===== src/rtl/dmem_lsu.sv =====
// dmem_lsu: load/store initiator for a byte-lane data memory, with two-cycle atomic swap.
// Ports: clk/rst (sync, active high); req_* valid/ready request channel (op, size, signed,
// addr, wdata); resp_* valid/ready response channel (rdata, err); dmem_* memory port
// (we lane mask, addr, wdata out; rdata in, sampled one rising edge after issue).
// Optional: define DMEM_LSU_ALIGN_CHECK_EN to reject misaligned half/word accesses with resp_err_o.
module dmem_lsu #(
    parameter int DATA_WIDTH = 32,
    parameter int ADDR_WIDTH = 16
) (
    input  logic                    clk,
    input  logic                    rst,
    input  logic                    req_valid_i,
    output logic                    req_ready_o,
    input  logic [1:0]              req_op_i,
    input  logic [1:0]              req_size_i,
    input  logic                    req_signed_i,
    input  logic [ADDR_WIDTH-1:0]   req_addr_i,
    input  logic [DATA_WIDTH-1:0]   req_wdata_i,
    output logic                    resp_valid_o,
    input  logic                    resp_ready_i,
    output logic [DATA_WIDTH-1:0]   resp_rdata_o,
    output logic                    resp_err_o,
    output logic [DATA_WIDTH/8-1:0] dmem_we_o,
    output logic [ADDR_WIDTH-1:0]   dmem_addr_o,
    output logic [DATA_WIDTH-1:0]   dmem_wdata_o,
    input  logic [DATA_WIDTH-1:0]   dmem_rdata_i
);
    localparam int LANES = DATA_WIDTH / 8;
    typedef enum logic {IDLE, SWAP_WR} state_t;
    state_t                r_state;
    logic                  r_resp_valid;
    logic                  r_resp_err;
    logic [DATA_WIDTH-1:0] r_resp_rdata;
    logic [DATA_WIDTH-1:0] r_hold;
    logic [DATA_WIDTH-1:0] r_wdata;
    logic [ADDR_WIDTH-1:0] r_addr;
    logic [LANES-1:0]      r_mask;
    logic                  w_fire;
    logic                  w_misaligned;
    logic                  w_err;
    logic                  w_swap;
    logic [LANES-1:0]      w_mask;
    logic [DATA_WIDTH-1:0] w_ld;

    function automatic logic [DATA_WIDTH-1:0] fmt(input logic [DATA_WIDTH-1:0] d,
                                                  input logic [1:0] sz, input logic sg);
        return sz == 2'b00 ? {{(DATA_WIDTH-8){sg & d[7]}}, d[7:0]} :
               sz == 2'b01 ? {{(DATA_WIDTH-16){sg & d[15]}}, d[15:0]} : d;
    endfunction

    assign req_ready_o = (r_state == IDLE) && !rst && (!r_resp_valid || resp_ready_i);
    assign w_fire      = req_valid_i && req_ready_o;
`ifdef DMEM_LSU_ALIGN_CHECK_EN
    assign w_misaligned = (req_size_i == 2'b01 && req_addr_i[0]) ||
                          (req_size_i[1] && req_addr_i[1:0] != 2'b00);
`else
    assign w_misaligned = 1'b0;
`endif
    assign w_err  = (req_op_i == 2'b11) || w_misaligned;
    assign w_swap = (req_op_i == 2'b10) && !w_err;
    assign w_mask = req_size_i == 2'b00 ? LANES'(1) : req_size_i == 2'b01 ? LANES'(3) : '1;
    // Inputs of the issue cycle and the memory's falling-edge read data are both
    // still valid at the rising edge that ends the issue cycle, so formatting happens here.
    assign w_ld = fmt(dmem_rdata_i, req_size_i, req_signed_i);

    // Reset gates the swap write phase so an aborted swap leaves memory untouched.
    assign dmem_we_o    = rst ? '0 :
                          r_state == SWAP_WR ? r_mask :
                          (w_fire && req_op_i == 2'b01 && !w_err) ? w_mask : '0;
    assign dmem_addr_o  = r_state == SWAP_WR ? r_addr : req_addr_i;
    assign dmem_wdata_o = r_state == SWAP_WR ? r_wdata : req_wdata_i;

    assign resp_valid_o = r_resp_valid;
    assign resp_rdata_o = r_resp_rdata;
    assign resp_err_o   = r_resp_err;

    always_ff @(posedge clk) begin
        if (rst) begin
            r_state      <= IDLE;
            r_resp_valid <= 1'b0;
            r_resp_rdata <= '0;
            r_resp_err   <= 1'b0;
        end else if (r_state == SWAP_WR) begin
            r_state      <= IDLE;
            r_resp_valid <= 1'b1;
            r_resp_rdata <= r_hold;
            r_resp_err   <= 1'b0;
        end else if (w_fire) begin
            r_state      <= w_swap ? SWAP_WR : IDLE;
            r_resp_valid <= !w_swap;
            r_resp_rdata <= (req_op_i == 2'b00 && !w_err) ? w_ld : '0;
            r_resp_err   <= w_err;
            r_hold       <= w_ld;
            r_addr       <= req_addr_i;
            r_wdata      <= req_wdata_i;
            r_mask       <= w_mask;
        end else if (resp_ready_i) begin
            r_resp_valid <= 1'b0;
        end
    end
endmodule


===== config.mk =====
export PLATFORM = ihp-sg13g2
export DESIGN_NAME = dmem_lsu
export DESIGN_NICKNAME = d
export VERILOG_FILES = /design/src/rtl/dmem_lsu.sv
export SDC_FILE = /design/constraint.sdc
export NUM_CORES = 1
export LEC_CHECK = 0
export BUFFER_PORTS_ARGS = -buffer_cell sg13g2_buf_1
export CORE_MARGIN = 24
export CORE_UTILIZATION = 45
export CTS_BUF_LIST = sg13g2_buf_2 sg13g2_buf_4 sg13g2_buf_8
export CTS_CLUSTER_SIZE = 4
export DETAILED_ROUTE_END_ITERATION = 16
export MAX_ROUTING_LAYER = Metal4
export PLACE_DENSITY = 0.76
export SYNTH_ARGS = -nofsm -noshare
export SYNTH_HDL_FRONTEND = slang
export SYNTH_SLANG_ARGS = --single-unit

===== constraint.sdc =====
create_clock -name clk -period 1.1 [get_ports clk]
set_input_delay 0.165 -clock clk [delete_from_list [all_inputs] [get_ports clk]]
set_output_delay 0.165 -clock clk [all_outputs]
set_load 0.02 [all_outputs]

==> results.toml, run 1 <==
[cells_and_area]
multi_input_area_sq_um = 4060
antenna_cells = 0
finalNonFillerCells = 919
stdcell_area_sq_um = 15300
seqCellArea_sq_um = 5740
fin_nets = 999
syn2layout_area_growth_pct = 48.2
final_layout_size_suffix_gt1_share_pct = 18.8
n_fill_cell = 981

[synth]
synthDistinctLibCells = 26
synth-compound-area-share_pct = 13.0
synth-seq-cells = 117
synth_warnings = 1
synth.largest_area_cell = "dfrbpq_1"
synthMuxAreaShare_pct = 18.5
avgSynthCellArea_sq_um = 20.1
netlist.area_leader.share_pct = 55.7
synth_comb_area_leader = "multiplexers"
synth_xor_xnor_area_share_pct = 0
synthSimpleGateAreaFrac_pct = 7.60
synthCells = 512
synth-seq-area-share_pct = 55.7
synth.area.top_cells = "dfrbpq_1, mux2_1, o21ai_1"
netlist_area_sq_um = 10300

[sta]
setup_viol = 144
report.final.slew_viol_count = 0
fmax_ghz = 0.722
min_period_ns = 1.38
finalWorstSetupSlack_ns = -0.284
hold_ws_ns = 0.0537
relSlewSlack_pct = 92.0
finalHoldViolCount = 0
rsz0062_at_grt = "true"
skew_ns = 0.00909
setup-tns-final_ns = -20.49
drv_fanout = 1
period_share_pct = 126
worst_pin_slew_ns = 0.201

[die]
rows = 39
fp.dieW_um = 199
start_util_pct = 46.2
io_pins = 176
dieArea_sq_um = 39700
tapCellCount = 0
core_area_sq_um = 22300
die_y_um = 199

[route]
vias = 5009
drt_pass1_iterations = 4
drc_errors = 0
route.antenna.remaining_nets = 0
postRouteWirelength_um = 26600
wl_per_cell_um = 29.0
drt_iter0_drc = 319
viasPerCell = 5.45

[clocking]
cts_sinks = 117
cts_hold_buf = 0
htree_levels = 5
clk_latency_ns = 0.31
cts_tree = "built"
cts_root_buf = "buf_8"
clockBufferDepth = 3
clkTransAtPathRegs_ns = 0.02
cts_buffers = 49

[setup_path]
crit_arrival_ns = 1.22
rrSetupSlack_ns = -0.19
r2r-end = "resp_rdata_o[30]$_SDFFE_PP0P_"
critPathLaunchType = "flip-flop"
cp.required_ns = 0.94
worstRegToRegCells = 10
r2r_start = "r_state$_SDFF_PP0_"
crit_type = "flip-flop to output pin"
crit_fanout = 3
cp-end-kind = "output pin"

[placement]
dpl_cell_area_sq_um = 12700
pre_cts_slack_ns = -0.0867
globalplace.congestion = 0.764
place_inst = 843
io_buffers = 175
dpl.hpwl_um = 18700

[worst_hold_path]
hold_path_end = "resp_rdata_o[0]$_SDFFE_PP0P_"
hp-class = "primary input to flip-flop"
min-delay-start = "dmem_rdata_i[0]"
hold_path_depth = 3

[outcome]
violations = "fanout limit, setup timing"
outcome = "complete, but fails checks"

[global_route]
antenna_found_initial = 0
grt_pass1_vias = 5428
grt_max_degree = 17
grt_overflow_total = 0
track_usage_pct = 11.8
grt_pass1_wl_um = 38300

[power_and_ir_drop]
leakagePower_nw = 585
power_density_nw_per_um2 = 841
irDropWorstVdd_v = 0.0169

[run]
max_cap_violations = 0
-- metrics by stage --
stage	power [W]	util (%)
floorplan	0.00732	-
global placement	0.00768	57.1
detailed placement	0.00773	57.1
CTS	0.0127	66.0
global route	0.0133	68.4
finish	0.0128	68.4
-- cell usage in the layout (no fill, tap or decap), drive strengths merged --
master  Yosys  final
nand3b      1      1
tiehi       1    117
nor3        1      1
a21oi      52     52
mux2      105    105
nor4        1      1
inv        12     23
nand3       3      3
or2         4      4
nand4       1      1
nand2b     18     18
nor2        4      4
nand2      28     28
a22oi      16     16
nor2b       2      2
and2       24     24
and3        2      2
buf        44    324
dfrbpq    117    117
o21ai      76     76
-- sequential cells by signal, summed over array words and instances (netlist names) --
signal / flops
resp_rdata_o: 32
r_mask: 2
r_addr: 16
r_state: 1
r_hold: 32
resp_err_o: 1
r_wdata: 32
resp_valid_o: 1
-- worst max path at each step --
stage,slack [ns],endpoint,depth (start not counted),from
floorplan,-0.14,dmem_we_o[3],7,r_state$_SDFF_PP0_
finish,-0.28,dmem_we_o[1],6,r_state$_SDFF_PP0_
global route,-0.39,dmem_we_o[1],6,r_state$_SDFF_PP0_
CTS,-0.21,dmem_we_o[2],5,r_state$_SDFF_PP0_
detailed placement,-0.09,r_wdata[2]$_DFFE_PP_,8,rst
global placement,-0.02,r_wdata[9]$_DFFE_PP_,8,rst
-- report_power, final --
group / internal [W] / switching (W) / total (W)
Sequential: 0.00644 / 0.000207 / 0.00665
Clock: 0.00328 / 0.00155 / 0.00483
Combinational: 0.000718 / 0.000620 / 0.00134
Total: 0.0104 / 0.00238 / 0.0128
-- Yosys cell counts, drive strengths merged --
library cell,count
dfrbpq,117
mux2,105
o21ai,76
a21oi,52
buf,44
nand2,28
and2,24
nand2b,18
a22oi,16
inv,12
nor2,4
or2,4
nand3,3
and3,2
nor2b,2
nand3b,1
nand4,1
nor3,1
nor4,1
tiehi,1
-- area by class of cell --
| type | instances | area share (%) |
|---|---|---|
| clock buffer | 49 | 7.58 |
| clock inverter | 11 | 0.393 |
| tie | 117 | 5.57 |
| sequential | 117 | 37.6 |
| timing repair buffer | 275 | 21.8 |
| inverter | 12 | 0.440 |
| multi-input combinational | 338 | 26.6 |
-- routing by layer --
layer	vias up	wire [um]	global-route usage (%)
Metal5	-	0	-
Metal4	0	688	0.0451
Metal3	109	11700	13.7
Metal2	2304	14300	21.2
Metal1	2596	-	-
-- worst max-delay path, stage by stage (launching register included) --
cell	delay, ns
dfrbpq_2	0.19
or2_1	0.12
nor3_2	0.08
nand3b_1	0.16
buf_2	0.13
o21ai_1	0.10
buf_2	0.14
-- timing repair --
item / CTS / global route
pin swaps: 12 / 21
setup endpoints to repair: 83 / 169
gates resized for setup: 127 / 49
setup buffers: 15 / 11
-- cell families (layout without fill, tap and decap cells) --
family                 count (synthesis)  after routing
muxes                                105            105
other                                  1            117
buffers and inverters                 56            347
AOI/OAI and AO/OA                    144            144
DFF                                  117            117
and+or+nand+nor                       89             89
(Power assumes the default switching activity.)
==> run 2: changes to the inputs <==
--- a/config.mk
+++ b/config.mk
@@ -13,6 +13,7 @@
 export DETAILED_ROUTE_END_ITERATION = 16
 export MAX_ROUTING_LAYER = Metal4
 export PLACE_DENSITY = 0.76
+export SETUP_SLACK_MARGIN = 0.05
 export SYNTH_ARGS = -nofsm -noshare
 export SYNTH_HDL_FRONTEND = slang
 export SYNTH_SLANG_ARGS = --single-unit
==> results.toml, run 2 (synthesis results as in run 1) <==
[power_and_ir_drop]
p_clk_share_pct = 37.6
leakagePower_nw = 580
p_comb_share_pct = 10.5
netSwitchingPower_w = 0.00235
p_int_w = 0.0104
switching_share_pct = 18.4
power_density_nw_per_um2 = 838
seqPwrFrac_pct = 52.0
irDropWorstVdd_v = 0.0172
p_total_w = 0.0128

[global_route]
grt_pass1_vias = 5434
track_usage_pct = 11.9
grt_max_degree = 17
antenna_found_initial = 0
grt_overflow_total = 0
grt_pass1_wl_um = 38600

[die]
core_area_sq_um = 22300
tapCellCount = 0
rows = 39
dieArea_sq_um = 39700
start_util_pct = 46.2
fp.dieW_um = 199
io_pins = 176
die_y_um = 199

[cells_and_area]
final_common_cell = "buf_1"
multi_input_area_sq_um = 4070
final_layout_size_suffix_gt1_share_pct = 19.3
n_fill_cell = 996
syn2layout_area_growth_pct = 48.3
antenna_cells = 0
stdcell_area_sq_um = 15300
finalNonFillerCells = 922
fin_nets = 1002
seqCellArea_sq_um = 5740
mostFrequentLayoutCells = "buf_1, tiehi, dfrbpq_1, mux2_1, buf_8"

[placement]
dpl.hpwl_um = 18700
place_inst = 843
dpl_cell_area_sq_um = 12700
pre_cts_slack_ns = -0.0867
io_buffers = 175
globalplace.congestion = 0.764

[setup_path]
rrSetupSlack_ns = -0.18
path_cells = "or2_1 -> nor3_2 -> nand3b_1 -> buf_2 -> o21ai_1 -> buf_2"
r2r-end = "r_addr[1]$_DFFE_PP_"
crit_type = "flip-flop to output pin"
slowest_delay_ns = 0.19
crit_fanout = 3
cp-end-kind = "output pin"
critPathLaunchType = "flip-flop"
critical-path-slowest-cell = "dfrbpq_2"
worstRegToRegCells = 11
cp_common_cell = "buf_2"
cp.required_ns = 0.94
crit_start = "r_state$_SDFF_PP0_"
crit_arrival_ns = 1.21
r2r_start = "r_state$_SDFF_PP0_"

[route]
drt_iter0_drc = 322
route.antenna.remaining_nets = 0
viasPerCell = 5.47
drt-metal2-wl_um = 14200
wl_per_cell_um = 28.7
drc_errors = 0
vias = 5040
postRouteWirelength_um = 26500
wl_metal4_um = 662
routed-wl-metal3_um = 11600
drt_pass1_iterations = 4

[sta]
period_share_pct = 125
finalWorstSetupSlack_ns = -0.278
hold_ws_ns = 0.0533
report.final.slew_viol_count = 0
finalHoldViolCount = 0
min_period_ns = 1.38
setup_viol = 144
worst_pin_slew_ns = 0.196
fmax_ghz = 0.725
skew_ns = 0.00433
rsz0062_at_grt = "true"
relSlewSlack_pct = 92.2
drv_fanout = 1

[clocking]
clkTransAtPathRegs_ns = 0.02
cts_tree = "built"
htree_levels = 5
cts_hold_buf = 0
cts_root_buf = "buf_8"
clockBufferDepth = 3
cts_sinks = 117
clk_latency_ns = 0.30
cts_buffers = 49

[outcome]
violations = "fanout limit, setup timing"
outcome = "complete, but fails checks"

[worst_hold_path]
min-delay-start = "dmem_rdata_i[0]"
hp-class = "primary input to flip-flop"
hold_path_depth = 3
hold_path_end = "resp_rdata_o[0]$_SDFFE_PP0P_"

[run]
max_cap_violations = 0
run 2: final cells by class:
| class | count | area share (%) |
|---|---|---|
| Clock buffer | 49 | 7.57 |
| Clock inverter | 11 | 0.392 |
| Inverter | 12 | 0.440 |
| Multi-Input combinational cell | 338 | 26.6 |
| Sequential cell | 117 | 37.6 |
| Tie cell | 117 | 5.56 |
| Timing Repair Buffer | 278 | 21.8 |
run 2: timing repair:
action	CTS	global route
setup buffers	17	10
pin swaps	12	21
setup endpoints to repair	117	169
hold endpoints to repair	0	0
resized for setup	132	46
run 2: worst max-delay path by stage:
stage / end / slack (ns) / depth (start not counted)
2_1_floorplan: dmem_we_o[3] / -0.14 / 7
3_3_place_gp: r_wdata[9]$_DFFE_PP_ / -0.02 / 8
3_5_place_dp: r_wdata[2]$_DFFE_PP_ / -0.09 / 8
4_1_cts: dmem_we_o[2] / -0.21 / 5
5_1_grt: dmem_we_o[1] / -0.38 / 6
6_report: dmem_we_o[1] / -0.28 / 6
run 2: through the flow:
stage               setup TNS (ns)  utilization, %
CTS                         -13.20            66.3
detailed placement           -2.48            57.1
finish                      -19.79            68.5
global placement            -0.291            57.1
global route                -29.74            68.5
floorplan                   -0.136               -
run 2: worst max-delay path: cells and delay by family (launching register included):
family          cells  cell delay [ns]
flops               1             0.19
compound gates      1             0.10
buf+inv             2             0.26
simple gates        3             0.36
run 2: power groups by stage:
stage          Sequential (W)  Combinational [W]  Clock (W)
2_1_floorplan         0.00663           0.000697          0
3_3_place_gp          0.00666            0.00102          0
3_5_place_dp          0.00668            0.00105          0
4_1_cts               0.00664            0.00120    0.00484
5_1_grt               0.00669            0.00145    0.00509
6_report              0.00665            0.00134    0.00481
run 2: routing by layer:
layer / share of wire [%] / vias to the layer above / track usage [%]
Metal2: 54 / 2316 / 21.4
Metal4: 2.5 / 0 / 0.0451
Metal3: 44 / 129 / 13.8
Metal1: - / 2595 / -
Metal5: 0 / - / -
